This run uses the ASAP7 PDK with modified .lib files. The gates' delay, capacitance and power values were changed, so the results differ from those of the original ASAP7. The other PDK files (.lef, .gds, wire RC) are unchanged.

==> src/rtl/uart_out.sv <==
// uart_out: output stage for the tiny16 CPU.
//
// Captures the 16-bit system bus on an output-write strobe into a small FIFO.
// Each queued word goes out on a UART TX line as two bytes, low byte first.
// The frame format is 8N1, or 8E1 when UART_OUT_PARITY_EN is defined.
//
// Parameters:
//   CLK_HZ  clock frequency in Hz
//   BAUD    line rate; bit period DIV = CLK_HZ / BAUD (truncated, >= 2)
//   DEPTH   FIFO depth in words (power of 2, >= 2)
//
// Ports:
//   clk     system clock (single domain)
//   rst     synchronous active-high reset
//   in_en   write strobe; the bus word is captured on the rising edge
//   in      16-bit bus value
//   last    most recently accepted word (LED/debug display)
//   full    FIFO holds DEPTH words
//   busy    FIFO non-empty or a frame in progress
//   ovf     sticky: a write was dropped because the FIFO was full
//   tx      UART serial line, idles high
//
// Build option:
//   UART_OUT_PARITY_EN  adds an even-parity bit after the data bits (8E1)

module uart_out #(
    parameter int unsigned CLK_HZ = 16000000,
    parameter int unsigned BAUD   = 115200,
    parameter int unsigned DEPTH  = 4
) (
    input  logic        clk,
    input  logic        rst,
    input  logic        in_en,
    input  logic [15:0] in,
    output logic [15:0] last,
    output logic        full,
    output logic        busy,
    output logic        ovf,
    output logic        tx
);

    localparam int unsigned DIV = CLK_HZ / BAUD;
    localparam int unsigned CW  = (DIV > 1) ? $clog2(DIV) : 1;
    localparam int unsigned AW  = $clog2(DEPTH);
    localparam int unsigned PW  = AW + 1;

    typedef enum logic [2:0] {
        S_IDLE,
        S_START,
        S_DATA,
        S_STOP
`ifdef UART_OUT_PARITY_EN
        ,
        S_PARITY
`endif
    } state_t;

    // ------------------------------------------------------------------
    // FIFO storage and pointers
    // ------------------------------------------------------------------
    logic [15:0]   mem [DEPTH];
    logic [PW-1:0] wr_ptr;
    logic [PW-1:0] rd_ptr;
    logic          empty;
    logic          push;

    // Pointers carry one extra wrap bit so full and empty are distinguishable.
    assign empty = (wr_ptr == rd_ptr);
    assign full  = (wr_ptr[AW-1:0] == rd_ptr[AW-1:0]) && (wr_ptr[AW] != rd_ptr[AW]);

    // full is taken from the pre-edge state: a word arriving while full is
    // dropped even if the transmitter frees a slot on the same edge.
    assign push = in_en && !full;

    always_ff @(posedge clk) begin
        if (push) begin
            mem[wr_ptr[AW-1:0]] <= in;
        end
    end

    always_ff @(posedge clk) begin
        if (rst) begin
            wr_ptr <= '0;
            last   <= '0;
            ovf    <= 1'b0;
        end else if (in_en) begin
            if (full) begin
                ovf <= 1'b1;
            end else begin
                wr_ptr <= wr_ptr + PW'(1);
                last   <= in;
            end
        end
    end

    // ------------------------------------------------------------------
    // Transmitter
    // ------------------------------------------------------------------
    state_t        state;
    logic [CW-1:0] cnt;
    logic          cnt_last;
    logic [2:0]    bit_idx;
    logic [2:0]    bit_nxt;
    logic          byte_idx;
    logic [7:0]    bdata;
    logic [7:0]    hold_hi;

    assign cnt_last = (cnt == CW'(DIV - 1));
    assign bit_nxt  = bit_idx + 3'd1;
    assign busy     = !empty || (state != S_IDLE);

    // tx is registered and loaded with the level of the state being entered,
    // so the line changes on the same edge as the state.
    always_ff @(posedge clk) begin
        if (rst) begin
            state    <= S_IDLE;
            cnt      <= '0;
            bit_idx  <= '0;
            byte_idx <= 1'b0;
            bdata    <= '0;
            hold_hi  <= '0;
            rd_ptr   <= '0;
            tx       <= 1'b1;
        end else begin
            case (state)
                S_IDLE: begin
                    cnt <= '0;
                    tx  <= 1'b1;
                    if (!empty) begin
                        bdata    <= mem[rd_ptr[AW-1:0]][7:0];
                        hold_hi  <= mem[rd_ptr[AW-1:0]][15:8];
                        byte_idx <= 1'b0;
                        rd_ptr   <= rd_ptr + PW'(1);
                        tx       <= 1'b0;
                        state    <= S_START;
                    end
                end

                S_START: begin
                    if (cnt_last) begin
                        cnt     <= '0;
                        bit_idx <= '0;
                        tx      <= bdata[0];
                        state   <= S_DATA;
                    end else begin
                        cnt <= cnt + CW'(1);
                    end
                end

                S_DATA: begin
                    if (cnt_last) begin
                        cnt <= '0;
                        if (bit_idx == 3'd7) begin
`ifdef UART_OUT_PARITY_EN
                            tx    <= ^bdata;
                            state <= S_PARITY;
`else
                            tx    <= 1'b1;
                            state <= S_STOP;
`endif
                        end else begin
                            bit_idx <= bit_nxt;
                            tx      <= bdata[bit_nxt];
                        end
                    end else begin
                        cnt <= cnt + CW'(1);
                    end
                end

`ifdef UART_OUT_PARITY_EN
                S_PARITY: begin
                    if (cnt_last) begin
                        cnt   <= '0;
                        tx    <= 1'b1;
                        state <= S_STOP;
                    end else begin
                        cnt <= cnt + CW'(1);
                    end
                end
`endif

                S_STOP: begin
                    if (cnt_last) begin
                        cnt <= '0;
                        if (!byte_idx) begin
                            // High byte follows immediately, no idle gap.
                            byte_idx <= 1'b1;
                            bdata    <= hold_hi;
                            tx       <= 1'b0;
                            state    <= S_START;
                        end else begin
                            tx    <= 1'b1;
                            state <= S_IDLE;
                        end
                    end else begin
                        cnt <= cnt + CW'(1);
                    end
                end

                default: begin
                    cnt   <= '0;
                    tx    <= 1'b1;
                    state <= S_IDLE;
                end
            endcase
        end
    end

endmodule
==> config.mk <==
export PLATFORM = asap7
export DESIGN_NAME = uart_out
export DESIGN_NICKNAME = d
export VERILOG_FILES = /design/src/rtl/uart_out.sv
export SDC_FILE = /design/constraint.sdc
export NUM_CORES = 1
export LEC_CHECK = 0
export BC_NLDM_LIB_FILES = /design/modified/asap7sc7p5t_AO_RVT_FF_nldm_211120.lib /design/modified/asap7sc7p5t_INVBUF_RVT_FF_nldm_220122.lib /design/modified/asap7sc7p5t_OA_RVT_FF_nldm_211120.lib /design/modified/asap7sc7p5t_SIMPLE_RVT_FF_nldm_211120.lib /design/modified/asap7sc7p5t_SEQ_RVT_FF_nldm_220123.lib
export BUFFER_PORTS_ARGS = -buffer_cell BUFx2_ASAP7_75t_R
export CORE_ASPECT_RATIO = 0.7
export CORE_MARGIN = 2
export CORE_UTILIZATION = 50
export CORNER = BC
export DETAILED_ROUTE_END_ITERATION = 8
export GPL_TIMING_DRIVEN = 1
export PLACE_DENSITY = 0.73
export SETUP_SLACK_MARGIN = 50.0
export SYNTH_ARGS = -nofsm -noshare
export SYNTH_HDL_FRONTEND = slang
export SYNTH_SLANG_ARGS = --single-unit
==> constraint.sdc <==
# times in ps, capacitances in fF
create_clock -name clk -period 577 [get_ports clk]
set_input_delay 57.7 -clock clk [delete_from_list [all_inputs] [get_ports clk]]
set_output_delay 57.7 -clock clk [all_outputs]
set_load 3 [all_outputs]
==> asap7_excerpts/config.mk <==
# Excerpt of asap7/config.mk
# The design's config.mk overrides what is set with ?=.
export DONT_USE_CELLS          = *x1p*_ASAP7* *xp*_ASAP7*
export DONT_USE_CELLS          += SDF* ICG*
export MIN_ROUTING_LAYER       ?= M2
export MIN_CLK_ROUTING_LAYER   ?= M4
export MAX_ROUTING_LAYER       ?= M7
==> asap7_excerpts/tech.lef <==
# Excerpt of asap7/lef/asap7_tech_1x_201209.lef
LAYER M1
  TYPE ROUTING ;
  DIRECTION VERTICAL ;
  PITCH 0.036 ;
  WIDTH 0.018 ;
END M1
LAYER M2
  TYPE ROUTING ;
  DIRECTION HORIZONTAL ;
  WIDTH 0.018 ;
  PITCH 0.045 0.036 ;
END M2
LAYER M3
  TYPE ROUTING ;
  DIRECTION VERTICAL ;
  PITCH 0.036 ;
  WIDTH 0.018 ;
END M3
LAYER M4
  TYPE ROUTING ;
  DIRECTION HORIZONTAL ;
  PITCH 0.048 ;
  WIDTH 0.024 ;
END M4
LAYER M5
  TYPE ROUTING ;
  DIRECTION VERTICAL ;
  PITCH 0.048 ;
  WIDTH 0.024 ;
END M5
LAYER M6
  TYPE ROUTING ;
  DIRECTION HORIZONTAL ;
  PITCH 0.064 ;
  WIDTH 0.032 ;
END M6
LAYER M7
  TYPE ROUTING ;
  DIRECTION VERTICAL ;
  PITCH 0.064 ;
  WIDTH 0.032 ;
  TYPE ROUTING ;
  DIRECTION VERTICAL ;
END M7
# Excerpt of asap7/lef/asap7sc7p5t_28_R_1x_220121a.lef
SITE asap7sc7p5t
  CLASS CORE ;
  SIZE 0.054 BY 0.270 ;
END asap7sc7p5t
==> asap7_excerpts/setRC.tcl <==
# Excerpt of asap7/setRC.tcl
# Resistance in kohm and capacitance in fF, per um of wire. Final timing uses extracted values instead.
set_layer_rc -layer M2 -resistance 4.62311E-02 -capacitance 1.84542E-01
set_layer_rc -layer M3 -resistance 3.63251E-02 -capacitance 1.53955E-01
set_layer_rc -layer M4 -resistance 2.03083E-02 -capacitance 1.89434E-01
set_layer_rc -layer M5 -resistance 1.93005E-02 -capacitance 1.71593E-01
set_layer_rc -layer M6 -resistance 1.18619E-02 -capacitance 1.76146E-01
set_layer_rc -layer M7 -resistance 1.25311E-02 -capacitance 1.47030E-01
set_wire_rc -signal -resistance 3.23151E-02 -capacitance 1.73323E-01
set_wire_rc -clock -resistance 5.13971E-02 -capacitance 1.44549E-01
==> asap7_excerpts/modified/cells.lib <==
/* modified .lib (not the original values) */
/* An excerpt, not the whole library; the values are the modified ones that the flow read. Cells:
   for some kinds of gate, the type with the most total area after synthesis of the first run. Some
   cells of the worst setup path after synthesis of the first run are included. Some of that path's
   arcs have their delay table, with only the index points near the path's slews and loads. Where
   several tables fit an arc's edges, the slowest sets its delay; tables that set no delay on this
   path are left out. Further tables are examples, with their first few index points only. Units and
   nominal conditions, the same in each file, are given once. Everything else is left out. */
/* /design/modified/asap7sc7p5t_AO_RVT_FF_nldm_211120.lib (modified) */
library (asap7sc7p5t_AO_RVT_FF_nldm_211120) {
  delay_model : table_lookup;
  capacitive_load_unit (1,ff);
  leakage_power_unit : "1pW";
  time_unit : "1ps";
  voltage_unit : "1V";
  input_threshold_pct_fall : 50;
  input_threshold_pct_rise : 50;
  nom_voltage : 0.77;
  output_threshold_pct_fall : 50;
  output_threshold_pct_rise : 50;
  slew_lower_threshold_pct_fall : 10;
  slew_lower_threshold_pct_rise : 10;
  slew_upper_threshold_pct_fall : 90;
  slew_upper_threshold_pct_rise : 90;
  lu_table_template (delay_template_7x7_x1) {
    variable_1 : input_net_transition;
    variable_2 : total_output_net_capacitance;
  }
  cell (AO21x1_ASAP7_75t_R) {
    area : 0.08748;
    leakage_power () {
      value : 76.274;
    }
    pin (Y) {
      direction : output;
      function : "(A1 * A2) + (B)";
      max_capacitance : 46.08;
    }
    pin (A1) {
      direction : input;
      capacitance : 0.458806;
    }
    pin (A2) {
      direction : input;
      capacitance : 0.469288;
    }
    pin (B) {
      direction : input;
      capacitance : 0.469503;
    }
  }
  cell (AO31x2_ASAP7_75t_R) {
    area : 0.23328;
    pin (Y) {
      direction : output;
      function : "(A1 * A2 * A3) + (B)";
      max_capacitance : 92.16;
      timing () {
        related_pin : "A2";
        timing_sense : positive_unate;
        timing_type : combinational;
        cell_fall (delay_template_7x7_x1) {
          index_1 ("10, 20, 40");
          index_2 ("1.44, 2.88");
          values ( \
            "18.8788, 21.606", \
            "21.4206, 24.1667", \
            "25.2042, 28.0554" \
          );
        }
      }
    }
    pin (A1) {
      direction : input;
      capacitance : 0.915091;
    }
    pin (A2) {
      direction : input;
      capacitance : 0.856676;
    }
    pin (A3) {
      direction : input;
      capacitance : 0.849224;
    }
    pin (B) {
      direction : input;
      capacitance : 0.737019;
    }
  }
}
/* /design/modified/asap7sc7p5t_INVBUF_RVT_FF_nldm_220122.lib (modified) */
library (asap7sc7p5t_INVBUF_RVT_FF_nldm_211120) {
  lu_table_template (delay_template_7x7_x1) {
    variable_1 : input_net_transition;
    variable_2 : total_output_net_capacitance;
  }
  cell (BUFx2_ASAP7_75t_R) {
    area : 0.0729;
    leakage_power () {
      value : 113.072;
    }
    pin (Y) {
      direction : output;
      function : "A";
      max_capacitance : 92.16;
    }
    pin (A) {
      direction : input;
      capacitance : 0.507797;
    }
  }
  cell (BUFx3_ASAP7_75t_R) {
    area : 0.08748;
    pin (Y) {
      direction : output;
      function : "A";
      max_capacitance : 92.16;
      timing () {
        related_pin : "A";
        timing_sense : positive_unate;
        timing_type : combinational;
        cell_fall (delay_template_7x7_x1) {
          index_1 ("5, 10, 20, 40");
          index_2 ("2.88, 5.76");
          values ( \
            "17.9214, 21.4527", \
            "20.021, 23.5435", \
            "24.0257, 27.5548", \
            "30.1516, 33.8372" \
          );
        }
      }
    }
    pin (A) {
      direction : input;
      capacitance : 0.610291;
    }
  }
  cell (INVx1_ASAP7_75t_R) {
    area : 0.04374;
    leakage_power () {
      value : 25.7668;
    }
    pin (Y) {
      direction : output;
      function : "!A";
      max_capacitance : 46.08;
      timing () {
        related_pin : "A";
        timing_sense : negative_unate;
        timing_type : combinational;
        cell_rise (delay_template_7x7_x1) {
          index_1 ("5, 10, 20");
          index_2 ("0.72, 1.44");
          values ( \
            "6.17767, 8.52665", \
            "7.93568, 10.5269", \
            "10.4236, 13.8655" \
          );
        }
      }
    }
    pin (A) {
      direction : input;
      capacitance : 0.526461;
    }
  }
}
/* /design/modified/asap7sc7p5t_OA_RVT_FF_nldm_211120.lib (modified) */
library (asap7sc7p5t_OA_RVT_FF_nldm_211120) {
  lu_table_template (delay_template_7x7_x1) {
    variable_1 : input_net_transition;
    variable_2 : total_output_net_capacitance;
  }
  power_lut_template (power_template_7x7_x1) {
    variable_1 : input_transition_time;
    variable_2 : total_output_net_capacitance;
  }
  cell (OA211x2_ASAP7_75t_R) {
    area : 0.11664;
    leakage_power () {
      value : 87.896;
    }
    pin (Y) {
      direction : output;
      function : "(A1 * B * C) + (A2 * B * C)";
      max_capacitance : 92.16;
      internal_power () {
        related_pin : "C";
        when : "(!A1 * A2 * B)";
        rise_power (power_template_7x7_x1) {
          index_1 ("5, 10, 20");
          index_2 ("1.44, 2.88");
          values ( \
            "0.261221, 0.26805", \
            "0.258798, 0.265396", \
            "0.255792, 0.261365" \
          );
        }
      }
    }
    pin (A1) {
      direction : input;
      capacitance : 0.524931;
    }
    pin (A2) {
      direction : input;
      capacitance : 0.553306;
    }
    pin (B) {
      direction : input;
      capacitance : 0.423906;
    }
    pin (C) {
      direction : input;
      capacitance : 0.433843;
    }
  }
  cell (OA21x2_ASAP7_75t_R) {
    area : 0.10206;
    pin (Y) {
      direction : output;
      function : "(A1 * B) + (A2 * B)";
      max_capacitance : 92.16;
      timing () {
        related_pin : "B";
        timing_sense : positive_unate;
        timing_type : combinational;
        when : "(A1 * !A2)";
        cell_rise (delay_template_7x7_x1) {
          index_1 ("10, 20");
          index_2 ("1.44, 2.88");
          values ( \
            "20.2237, 23.2318", \
            "22.3393, 25.3432" \
          );
        }
      }
    }
    pin (A1) {
      direction : input;
      capacitance : 0.599806;
    }
    pin (A2) {
      direction : input;
      capacitance : 0.629035;
    }
    pin (B) {
      direction : input;
      capacitance : 0.617231;
    }
  }
}
/* /design/modified/asap7sc7p5t_SIMPLE_RVT_FF_nldm_211120.lib (modified) */
library (asap7sc7p5t_SIMPLE_RVT_FF_nldm_250407) {
  lu_table_template (delay_template_7x7) {
    variable_1 : input_net_transition;
    variable_2 : total_output_net_capacitance;
  }
  power_lut_template (power_template_7x7) {
    variable_1 : input_transition_time;
    variable_2 : total_output_net_capacitance;
  }
  cell (AND2x2_ASAP7_75t_R) {
    area : 0.08748;
    cell_leakage_power : 65.8004;
    leakage_power () {
      value : 65.8004;
    }
    pin (Y) {
      direction : output;
      function : "(A * B)";
      max_capacitance : 92.16;
      timing () {
        related_pin : "A";
        timing_sense : positive_unate;
        timing_type : combinational;
        cell_rise (delay_template_7x7) {
          index_1 ("5, 10");
          index_2 ("1.44, 2.88");
          values ( \
            "21.9897, 25.755", \
            "23.4574, 27.2191" \
          );
        }
      }
    }
    pin (A) {
      direction : input;
      capacitance : 0.463732;
    }
    pin (B) {
      direction : input;
      capacitance : 0.473149;
    }
  }
  cell (NAND2x1_ASAP7_75t_R) {
    area : 0.08748;
    cell_leakage_power : 75.9437;
    leakage_power () {
      value : 75.9437;
    }
    pin (Y) {
      direction : output;
      function : "(!A) + (!B)";
      max_capacitance : 46.08;
      timing () {
        related_pin : "B";
        timing_sense : negative_unate;
        timing_type : combinational;
        cell_rise (delay_template_7x7) {
          index_1 ("5, 10, 20");
          index_2 ("0.72, 1.44");
          values ( \
            "6.10502, 8.14585", \
            "7.64779, 9.71806", \
            "9.84528, 12.5832" \
          );
        }
      }
      internal_power () {
        related_pin : "B";
        rise_power (power_template_7x7) {
          index_1 ("5, 10, 20");
          index_2 ("0.72, 1.44, 2.88");
          values ( \
            "0.212373, 0.232193, 0.250327", \
            "0.193697, 0.210893, 0.230893", \
            "0.187094, 0.197381, 0.211182" \
          );
        }
      }
    }
    pin (A) {
      direction : input;
      capacitance : 0.863184;
    }
    pin (B) {
      direction : input;
      capacitance : 0.86444;
    }
  }
  cell (NOR2x1_ASAP7_75t_R) {
    area : 0.08748;
    cell_leakage_power : 37.157;
    leakage_power () {
      value : 37.157;
    }
    pin (Y) {
      direction : output;
      function : "(!A * !B)";
      max_capacitance : 46.08;
      timing () {
        related_pin : "A";
        timing_sense : negative_unate;
        timing_type : combinational;
        cell_rise (delay_template_7x7) {
          index_1 ("5, 10, 20");
          index_2 ("0.72, 1.44");
          values ( \
            "6.24663, 7.9858", \
            "7.36866, 9.16334", \
            "8.8142, 10.9539" \
          );
        }
      }
    }
    pin (A) {
      direction : input;
      capacitance : 1.10033;
    }
    pin (B) {
      direction : input;
      capacitance : 1.11523;
    }
  }
  cell (OR3x1_ASAP7_75t_R) {
    area : 0.08748;
    cell_leakage_power : 69.1664;
    leakage_power () {
      value : 69.1664;
    }
    pin (Y) {
      direction : output;
      function : "(A) + (B) + (C)";
      max_capacitance : 46.08;
      timing () {
        related_pin : "C";
        timing_sense : positive_unate;
        timing_type : combinational;
        cell_fall (delay_template_7x7) {
          index_1 ("5, 10, 20");
          index_2 ("0.72, 1.44");
          values ( \
            "27.2524, 30.795", \
            "28.4728, 32.0141", \
            "30.8226, 34.3475" \
          );
        }
      }
    }
    pin (A) {
      direction : input;
      capacitance : 0.483734;
    }
    pin (B) {
      direction : input;
      capacitance : 0.453758;
    }
    pin (C) {
      direction : input;
      capacitance : 0.478238;
    }
  }
  cell (XNOR2x1_ASAP7_75t_R) {
    area : 0.17496;
    pin (Y) {
      direction : output;
      function : "(A * B) + (!A * !B)";
      max_capacitance : 46.08;
      timing () {
        related_pin : "B";
        timing_sense : positive_unate;
        timing_type : combinational;
        when : "A";
        cell_fall (delay_template_7x7) {
          index_1 ("40, 80, 160");
          index_2 ("0.72, 1.44, 2.88, 5.76");
          values ( \
            "31.8966, 34.5234, 39.2259, 48.0522", \
            "40.5923, 43.3359, 48.1465, 56.9634", \
            "52.7054, 55.6936, 60.7497, 69.692" \
          );
        }
      }
    }
    pin (A) {
      direction : input;
      capacitance : 1.34498;
    }
    pin (B) {
      direction : input;
      capacitance : 1.35939;
    }
  }
  cell (XOR2x2_ASAP7_75t_R) {
    area : 0.16038;
    cell_leakage_power : 178.224;
    leakage_power () {
      value : 178.224;
    }
    pin (Y) {
      direction : output;
      function : "(A * !B) + (!A * B)";
      max_capacitance : 92.16;
    }
    pin (A) {
      direction : input;
      capacitance : 0.796661;
    }
    pin (B) {
      direction : input;
      capacitance : 0.865392;
    }
  }
}
/* /design/modified/asap7sc7p5t_SEQ_RVT_FF_nldm_220123.lib (modified) */
library (asap7sc7p5t_SEQ_RVT_FF_nldm_220123) {
  lu_table_template (delay_template_7x7) {
    variable_1 : input_net_transition;
    variable_2 : total_output_net_capacitance;
  }
  power_lut_template (passive_power_template_7x1) {
    variable_1 : input_transition_time;
  }
  cell (DFFHQNx1_ASAP7_75t_R) {
    area : 0.2916;
    leakage_power () {
      value : 147.684;
    }
    pin (QN) {
      direction : output;
      function : "IQN";
      max_capacitance : 46.08;
      timing () {
        related_pin : "CLK";
        timing_sense : non_unate;
        timing_type : rising_edge;
        cell_fall (delay_template_7x7) {
          index_1 ("5, 10, 20");
          index_2 ("2.88, 5.76, 11.52");
          values ( \
            "59.4387, 72.1085, 93.2404", \
            "61.6258, 74.2942, 95.4052", \
            "65.501, 78.1735, 99.3278" \
          );
        }
      }
    }
    pin (CLK) {
      direction : input;
      capacitance : 0.51157;
      internal_power () {
        when : "(!D * !QN)";
        fall_power (passive_power_template_7x1) {
          index_1 ("5, 10, 20");
          values ( \
            "0.510957, 0.506832, 0.503161" \
          );
        }
      }
    }
    pin (D) {
      direction : input;
      capacitance : 0.608923;
    }
    ff (IQN,IQNN) {
      clocked_on : "CLK";
      next_state : "!D";
    }
  }
}
(results with the modified .lib)
==> Cells and area after synthesis of the first run, for the excerpt's cell types <==
{ "synth_cell_usage": {"columns": ["lib_cell", "n", "total_area_um2"], "rows": [
  ["DFFHQNx1", 120, 34.992],
  ["NAND2x1", 112, 9.798],
  ["OA211x2", 62, 7.232],
  ["OA21x2", 57, 5.817],
  ["INVx1", 73, 3.193],
  ["AO21x1", 27, 2.362],
  ["BUFx2", 31, 2.260],
  ["NOR2x1", 19, 1.662],
  ["OR3x1", 19, 1.662],
  ["AND2x2", 15, 1.312],
  ["XOR2x2", 6, 0.962],
  ["AO31x2", 3, 0.700],
  ["BUFx3", 4, 0.350],
  ["XNOR2x1", 2, 0.350],
  ["types not in the excerpt (16)", 64, 7.436],
  ["total", 614, 80.088]
]} }

==> Cell delays on the worst setup path before layout of the first run <==
Ideal clock, no wire load.
{ "synth_launch": {"kind": "register to register", "launch_clk_at_ps": 0.0} }
{ "synth_path_arcs": {"columns": ["lib_cell", "pins", "edge_in_out", "input_slew_ps", "output_load_fF", "cell_delay_ps"], "rows": [
  ["DFFHQNx1", "CLK->QN", "rise->fall", 0.0, 4.76, 65.5],
  ["XNOR2x1", "B->Y", "fall->fall", 47.9, 2.70, 40.4],
  ["AO31x2", "A2->Y", "fall->fall", 33.6, 2.13, 25.3],
  ["BUFx6f", "A->Y", "fall->fall", 10.9, 7.36, 20.8],
  ["OR3x1", "C->Y", "fall->fall", 12.6, 0.61, 28.5],
  ["BUFx3", "A->Y", "fall->fall", 12.4, 4.47, 22.9],
  ["BUFx4f", "A->Y", "fall->fall", 14.0, 7.23, 24.5],
  ["NAND2x1", "B->Y", "fall->rise", 16.1, 0.62, 8.6],
  ["OA21x2", "B->Y", "rise->rise", 13.3, 0.61, 19.2]
]} }
{ "synth_path_end": {"t_arrival_ps": 255.9, "required_ps": 555.3, "path_slack_ps": 299.4} }

(results with the modified .lib)
==> metrics.md, run 1 <==
| Metric | Value |
|---|---|
| Global-route wire length before repair | `approximately 2200 um` |
| Via count of the first global-routing pass | `4506` |
| Setup slack, reg-to-reg | `169 ps` |
| Required time of the critical path | `639 ps` |
| Number of clock buffers inserted by TritonCTS | `17` |
| M4 Use GR | `2.10%` |
| Warnings, synthesis | `1` |
| First-pass iteration count of the detailed router | `3` |
| Clk_skew | `4.77 ps` |
| Post-synthesis register bit count | `120` |
| Number of core rows | `38` |
| Post-synth cell types | `30` |
| Average cell area after synthesis | `0.130 um^2` |
| Routed Antenna Nets | `0` |
| Worst min-delay path category | `in -> reg` |
| Crit path kind | `reg -> reg` |
| # DRC | `0` |
| Startpoint kind of the worst setup timing path | `flop` |
| RePlAce Congestion | `0.536` |
| Slew @ Worst Pin | `approximately 260 ps` |
| M2 GRT Util | `14.6%` |
| Static power due to leakage | `51.0 nW` |
| Power Total | `0.00100 W` |
| Total of max-cap violations | `0` |
| Fraction of final layout cells sized beyond drive strength 1 | `35.3%` |
| Global-route usage over all layers | `6.13%` |
| Maximum achievable frequency | `2450 MHz` |
| Worst Hold Endpoint | `mem[3][8]` |
| Critical register-to-register path startpoint | `wr_ptr[1]` |
| Final setup vio count | `0` |
| Largest fanout of any net on the critical path | `39` |
| Syn-to-layout area delta | `8.16%` |
| Final Slew Violations | `0` |
| Half-perimeter wire length of the detailed placement result | `about 950 um` |
| CP arrival | `~470 ps` |
| Number of clock sinks seen by CTS | `120` |
| Total wire length after detailed routing | `between 1000 and 1500 um` |
| Worst hold slack | `~3 ps` |
| Initial detailed-routing violation count | `137` |
| Grt total ovfl | `0` |
| End-of-flow core utilization | `a little under three fifths` |
| Synthesized instance count | `614` |
| Beginning of the critical path | `wr_ptr[1]` |
| H-tree levels | `4` |
| Initial Utilization | `just over 50%` |
| Detailed-route wire length per cell | `roughly 1.9 um` |
| Die Wd | `approximately 19 um` |
| M3 track demand over resource in global routing | `approximately 11%` |
| # IOs | `39` |
| Mapped Area | `80.1 um^2` |
| Overall die area | `279 um^2` |
| Final antenna diode count | `0` |
| RSZ-0062 raised after global routing | `false` |
| Number of nets in the finished design | `658` |
| Slew HR | `about 18%` |
| Core footprint | `roughly 150 um^2` |
| Worst hold path cell count | `2` |
| Final worst-path cycle share | `70.6%` |
| TritonCTS clock tree | `done` |
| Post-synthesis sequential area ratio | `43.7%` |
| Worst Setup End Kind | `flop` |
| Later-pin clock latency in the skew report | `78 ps` |
| Clock Tree Root | `BUFx4_ASAP7_75t_R` |
| I/O Buffers | `38` |
| Outcome | `finished, final reports clean` |
| Worst IR Drop VDD | `3.05 mV` |
| Final min period | `408 ps` |
| Busiest metal layer after global routing | `M2` |
| Via total after detailed routing | `between 5000 and 6000` |
| Hold path startpoint | `in[8]` |
| CTS max path bufs | `2` |
| Die Height | `14.6 um` |
| Largest net degree at the start of global routing | `65` |
| Mean number of vias per cell | `7.14` |
| Count of endpoints failing hold in the final timing report | `0` |
| Number of nets produced by synthesis | `~630` |
| Final setup TNS | `0 ps` |
| Worst Reg2Reg Path Length in Cells | `4` |
| Clock transition at the registers of the reported paths | `approximately 14 ps` |
| Reg2Reg Capture Point | `mem[1][4]` |
| Power per cell area | `11600 nW/um^2` |
==> repair_timing <==
action / CTS / global route
resized for setup: 0 / 0
hold buffers: 0 / 7
setup buffers: 0 / 0
endpoints found under the hold margin: 0 / 23
==> synth_stat cells <==
master / count / area (um^2)
BUFx6f_ASAP7_75t_R: 3 / 0.437
AO32x1_ASAP7_75t_R: 1 / 0.117
XOR2x2_ASAP7_75t_R: 6 / 0.962
AOI21x1_ASAP7_75t_R: 2 / 0.233
AOI22x1_ASAP7_75t_R: 1 / 0.146
OR5x1_ASAP7_75t_R: 1 / 0.117
OA21x2_ASAP7_75t_R: 57 / 5.82
AND5x2_ASAP7_75t_R: 1 / 0.292
OA31x2_ASAP7_75t_R: 1 / 0.219
NOR3x1_ASAP7_75t_R: 1 / 0.160
AND4x1_ASAP7_75t_R: 5 / 0.510
BUFx4f_ASAP7_75t_R: 2 / 0.233
AO21x1_ASAP7_75t_R: 27 / 2.36
AO31x2_ASAP7_75t_R: 3 / 0.700
OR3x1_ASAP7_75t_R: 19 / 1.66
OR2x2_ASAP7_75t_R: 4 / 0.350
XNOR2x2_ASAP7_75t_R: 5 / 0.802
AND2x2_ASAP7_75t_R: 15 / 1.31
DFFHQNx1_ASAP7_75t_R: 120 / 35.0
XNOR2x1_ASAP7_75t_R: 2 / 0.350
OA211x2_ASAP7_75t_R: 62 / 7.23
INVx1_ASAP7_75t_R: 73 / 3.19
NAND2x1_ASAP7_75t_R: 112 / 9.80
OAI21x1_ASAP7_75t_R: 13 / 1.52
OR4x1_ASAP7_75t_R: 10 / 1.02
BUFx3_ASAP7_75t_R: 4 / 0.350
NOR2x1_ASAP7_75t_R: 19 / 1.66
OAI22x1_ASAP7_75t_R: 1 / 0.146
BUFx2_ASAP7_75t_R: 31 / 2.26
AND3x1_ASAP7_75t_R: 13 / 1.14
==> per-stage QoR <==
| step | instances | setup WS (ps) | cell area (um^2) |
|---|---|---|---|
| floorplan | 614 | 299 | 80.1 |
| global placement | 689 | 184 | 81.9 |
| finish | 724 | 169 | 86.6 |
| detailed placement | 689 | 176 | 81.9 |
| CTS | 717 | 174 | 86.1 |
| global route | 724 | 156 | 86.6 |
==> state kept, by name (all words and copies together) (netlist names), named ones only <==
signal	flops
state	2
byte_idx	1
mem	64
hold_hi	8
tx	1
ovf	1
wr_ptr	3
rd_ptr	3
cnt	8
bdata	8
last	16
bit_idx	3
==> where the power goes <==
part / switching [W] / internal, W
logic: 0.000156 / 0.000212
clock network: 0.000118 / 0.000110
registers: 0.0000773 / 0.000332
==> critical path, cell delays in order, from the launching register on <==
cell	delay, ps
DFFHQNx1_ASAP7_75t_R	75
XNOR2x1_ASAP7_75t_R	43
AO31x2_ASAP7_75t_R	83
OR3x1_ASAP7_75t_R	128
OA21x2_ASAP7_75t_R	44
==> worst max-delay path by stage <==
stage                            end  slack [ps]  cells past startpoint
after floorplan           mem[1][10]         299                      8
after global placement    mem[2][12]         184                      4
after detailed placement   mem[2][3]         176                      4
after CTS                  mem[2][4]         174                      4
after global routing       mem[1][4]         156                      4
final                      mem[1][4]         169                      4
==> area by class of cell <==
cell class,instances,area (um^2)
fillers,754,68.0
multi-input cells,381,38.6
flip-flops and latches,120,35.0
clock buffers,20,3.67
repair buffers,46,3.37
inverters,73,3.19
well taps,76,2.22
clock inverters,8,0.539
==> layer usage <==
metal / wire length (um) / vias to the layer above / part of all wire [%]
M1: - / 2092 / -
M2: 596 / 2775 / 42
M3: 642 / 255 / 46
M4: 115 / 44 / 8.2
M5: 48 / 0 / 3.4
M6: 0 / 0 / 0
M7: 0 / - / 0
==> cell usage in the layout (no fill, tap or decap), drive strengths merged, types with 2 or more instances in the layout <==
master / Yosys / final
DFFHQN: 120 / 120
NAND2: 112 / 112
OR3: 19 / 19
OA211: 62 / 62
OAI21: 13 / 13
AND3: 13 / 13
XNOR2: 7 / 7
AO21: 27 / 27
OA21: 57 / 57
XOR2: 6 / 6
AND4: 5 / 5
OR2: 4 / 4
AND2: 15 / 15
INV: 73 / 81
NOR2: 19 / 19
BUF: 40 / 66
OR4: 10 / 10
AO31: 3 / 3
AOI21: 2 / 2
==> cells by family after synthesis <==
kind of cell    Yosys count  share of synthesized area [%]
buf+inv                 113                           8.08
simple gates            200                           22.5
compound gates          168                           23.1
flops                   120                           43.7
xor+xnor                 13                           2.64
Note: power is estimated with default switching activity, not from simulation.
==> run 2: changes to the inputs <==
Settings changed: ABC_AREA set to 1, PLACE_DENSITY 0.73 to 0.75.
Clock period 577 ps to 366 ps, I/O delays scaled along.
(results with the modified .lib)
==> run 2 against run 1 <==
Final cell count increased by 17%; die area increased by 8.8%; hold slack improved by 0.20 ps; clock-buffer cell count decreased by 2; clock skew decreased by 0.091 ps; critical endpoint is now mem[0][2]; critical path depth increased by 6; sequential power increased by 42%; flip-flop and latch count unchanged; non-clock buffer count increased by 41; global-route usage increased by 0.18 points.
==> metrics.md, run 2 <==
| Metric | Value |
|---|---|
| Count of endpoints failing hold in the final timing report | `0 (unchanged)` |
| Outcome | `finished, final reports clean` |
| Power per cell area | `16000 nW/um^2 (+38%)` |
| Number of nets in the finished design | `775 (+18%)` |
| Slew HR | `46.3% (+29 points)` |
| Die Wd | `20.0 um (+4.5%)` |
| Crit path kind | `reg -> reg` |
| Number of nets produced by synthesis | `714 (+13%)` |
| Proportion of netlist area held by the largest area contributor | `39.1% (-4.6 points)` |
| H-tree levels | `4 (unchanged)` |
| Slew @ Worst Pin | `172 ps (-91.4 ps)` |
| Die Height | `15.2 um (+4.1%)` |
| Clock Tree Root | `BUFx4_ASAP7_75t_R` |
| Clk_skew | `4.67 ps (-0.0909 ps)` |
| Mapped Area | `89.4 um^2 (+12%)` |
| Fin cells | `849 (+17%)` |
| Later-pin clock latency in the skew report | `79 ps (about the same)` |
| CP arrival | `366 ps (-104 ps)` |
| Async S/R FF share, synth | `0% (unchanged)` |
| Minimum setup slack after placement | `59.4 ps (-117 ps)` |
| CTS max path bufs | `2 (unchanged)` |
| Number of clock sinks seen by CTS | `120 (unchanged)` |
| Synthesized instance count | `695 (+13%)` |
| Internal power | `0.000918 W (+41%)` |
| Count leader, synth | `DFFHQNx1_ASAP7_75t_R` |
| Final min period | `307 ps (-101 ps)` |
| Most common cell after layout, fill and taps aside | `DFFHQNx1_ASAP7_75t_R` |
| Switching power share of the total | `42.3% (+7.3 points)` |
| Fillers | `846 (+12%)` |
| Highest-count cells in the layout ignoring fill and taps | `118 x DFFHQNx1_ASAP7_75t_R, 108 x NAND2x1_ASAP7_75t_R, 107 x NOR2x1_ASAP7_75t_R` |
| Grt total ovfl | `0 (unchanged)` |
| Half-perimeter wire length of the detailed placement result | `1100 um (+16%)` |
| Overall die area | `304 um^2 (+8.8%)` |
| Largest fanout of any net on the critical path | `26 (-33%)` |
| Maximum achievable frequency | `3260 MHz (+33%)` |
| Via count of the first global-routing pass | `5261 (+17%)` |
| # IOs | `39 (unchanged)` |
| Final antenna diode count | `0 (unchanged)` |
| First-pass iteration count of the detailed router | `4 (+1)` |
| Core footprint | `172 um^2 (+11%)` |
| Required time of the critical path | `425 ps (-214 ps)` |
| Part of the power in the clock network | `24.5% (+1.8 points)` |
| Initial Utilization | `52.0% (+0.17 points)` |
| Via total after detailed routing | `5620 (+8.8%)` |
| Final worst setup slack | `59.0 ps (-110 ps)` |
| Worst min-delay path category | `in -> reg` |
| RePlAce Congestion | `0.548 (+2.2%)` |
| Final Slew Violations | `0 (unchanged)` |
| Leading area contributor after synthesis | `DFFHQNx1_ASAP7_75t_R` |
| Total wire length after detailed routing | `1540 um (+9.8%)` |
| Mean number of vias per cell | `6.62 (-7.2%)` |
| Switch Pwr | `0.000673 W (+92%)` |
| Post-synthesis register bit count | `120 (unchanged)` |
| Buffers and inverters on the worst path | `3 (+3)` |
| # DRC | `0 (unchanged)` |
| Post-synthesis sequential area ratio | `39.1% (-4.6 points)` |
| Final worst-path cycle share | `83.9% (+13 points)` |
| Final setup TNS | `0 ps (unchanged)` |
| Area of the multi-input gates | `46.6 um^2 (+21%)` |
| Commonest register cell after synthesis | `DFFHQNx1_ASAP7_75t_R` |
| DP Cell Count | `776 (+13%)` |
| FF/Latch Area | `35.0 um^2 (about the same)` |
| Sequential share of power | `36.6% (-4.1 points)` |
| Part of the power in combinational logic | `38.9% (+2.3 points)` |
| Top post-synthesis cells by count | `120 x DFFHQNx1_ASAP7_75t_R, 108 x NAND2x1_ASAP7_75t_R, 107 x NOR2x1_ASAP7_75t_R` |
| Global-route usage over all layers | `6.31% (+0.18 points)` |
| RSZ-0062 raised after global routing | `true` |
| I/O Buffers | `38 (unchanged)` |
| Final setup vio count | `0 (unchanged)` |
| Routed Antenna Nets | `0 (unchanged)` |
| Syn-to-layout area delta | `11.1%` |
| Global-route wire length before repair | `2520 um (+13%)` |
| Max FFs per register | `64 (unchanged)` |
| Largest net degree at the start of global routing | `34 (-48%)` |
| Most numerous cell on the critical path | `NAND2x1_ASAP7_75t_R` |
| Average cell area after synthesis | `0.129 um^2 (-1.3%)` |
| Delay-heaviest family, CP | `simple AND/OR/NAND/NOR gates` |
| Setup repair bufs after CTS | `0 (unchanged)` |
| Cell with the largest stage delay on the worst path | `DFFHQNx2_ASAP7_75t_R` |
| Post-synth cell types | `28 (-6.7%)` |
| Biggest cell delay along the critical path | `76 ps (-53 ps)` |
| Worst IR Drop VDD | `6.18 mV (+100%)` |
| TritonCTS clock tree | `done` |
| Fraction of final layout cells sized beyond drive strength 1 | `19.1% (-16 points)` |
| Detailed-route wire length per cell | `1.82 um (-6.3%)` |
| Warnings, synthesis | `1 (unchanged)` |
| Static power due to leakage | `55.7 nW (+9.3%)` |
| Clock transition at the registers of the reported paths | `15 ps (about the same)` |
| Initial detailed-routing violation count | `103 (-25%)` |
| Total of max-cap violations | `0 (unchanged)` |
| Power Total | `0.00159 W (+58%)` |
| Worst Setup End Kind | `flop` |
| Cell Chain, Critical Path | `INVx3 > NAND2x1 > NAND2x1 > INVx1 > NOR2x2 > AOI21x1 > NAND2x1 > BUFx6f > NOR2x1 > AOI21x1` |
| Number of clock buffers inserted by TritonCTS | `17 (unchanged)` |
| Worst hold slack | `3.16 ps (+0.204 ps)` |
| Startpoint kind of the worst setup timing path | `flop` |
| Number of core rows | `40 (+5.3%)` |
| Synth top area cells | `DFFHQNx1_ASAP7_75t_R 39%, AOI21x1_ASAP7_75t_R 13%, NAND2x1_ASAP7_75t_R 11%, NOR2x1_ASAP7_75t_R 10%, NAND3x1_ASAP7_75t_R 4.5%` |
[run 2: cell types whose count changed after synthesis, sizes merged, moves of 17 or more]
cell / before / now
AOI21: 2 / 100
AOI211: 0 / 17
NAND3: 0 / 25
NOR2: 19 / 108
OA21: 57 / 11
OA211: 62 / 0
OR3: 19 / 1
[run 2: worst paths after layout]
kind                                   to  startpoint  cells past startpoint  slack (ps)
worst min-delay path             state[0]         rst                      2           3
worst min register to register  mem[0][9]   mem[0][9]                      1          48
worst max register to register  mem[0][2]   wr_ptr[1]                     10          59
worst max-delay path            mem[0][2]   wr_ptr[1]                     10          59
[run 2: power groups by stage]
stage	Sequential, W	Combinational (W)	Clock (W)
final	0.000582	0.000620	0.000390
after global routing	0.000589	0.000658	0.000411
after CTS	0.000582	0.000623	0.000394
after detailed placement	0.000594	0.000616	0
after global placement	0.000592	0.000606	0
after floorplan	0.000579	0.000553	0
[run 2: stage by stage]
| stage | cell area, um^2 | util (%) |
|---|---|---|
| 6_report | 99.4 | 57.8 |
| 5_1_grt | 99.4 | 57.8 |
| 4_1_cts | 99.3 | 57.7 |
| 3_5_place_dp | 91.3 | 53.1 |
| 3_3_place_gp | 91.3 | 53.1 |
| 2_1_floorplan | 89.4 | - |
[run 2: logic make-up (layout without fill, tap and decap cells)]
family,count (synthesis),after routing,synth area share (%)
AND/OR/NAND/NOR,259,259,28.0
AO/OA/AOI/OAI,184,184,23.8
XOR/XNOR,2,2,0.359
buffers and inverters,130,204,8.75
flip-flops,120,120,39.1
[run 2: layout make-up]
cell class,instances,area share [%]
tap,80,2.35
timing repair buffer,87,6.56
sequential,120,35.2
inverter,85,3.83
clock inverter,14,1.63
multi-input combinational,445,46.9
clock buffer,18,3.49
[run 2: routing by layer]
| layer | track usage [%] | wire length, um |
|---|---|---|
| M2 | 15.1 | 697 |
| M3 | 11.7 | 699 |
| M4 | 2.27 | 109 |
| M5 | 1.76 | 35 |
| M6 | 0 | 0 |
| M7 | 0 | 0 |
[run 2: repair_timing]
| item | in CTS | in global routing |
|---|---|---|
| hold endpoints to repair | 81 | 0 |
| gates resized for setup | 0 | 2 |
| setup endpoints to repair | 0 | 25 |
| hold buffers | 41 | 0 |
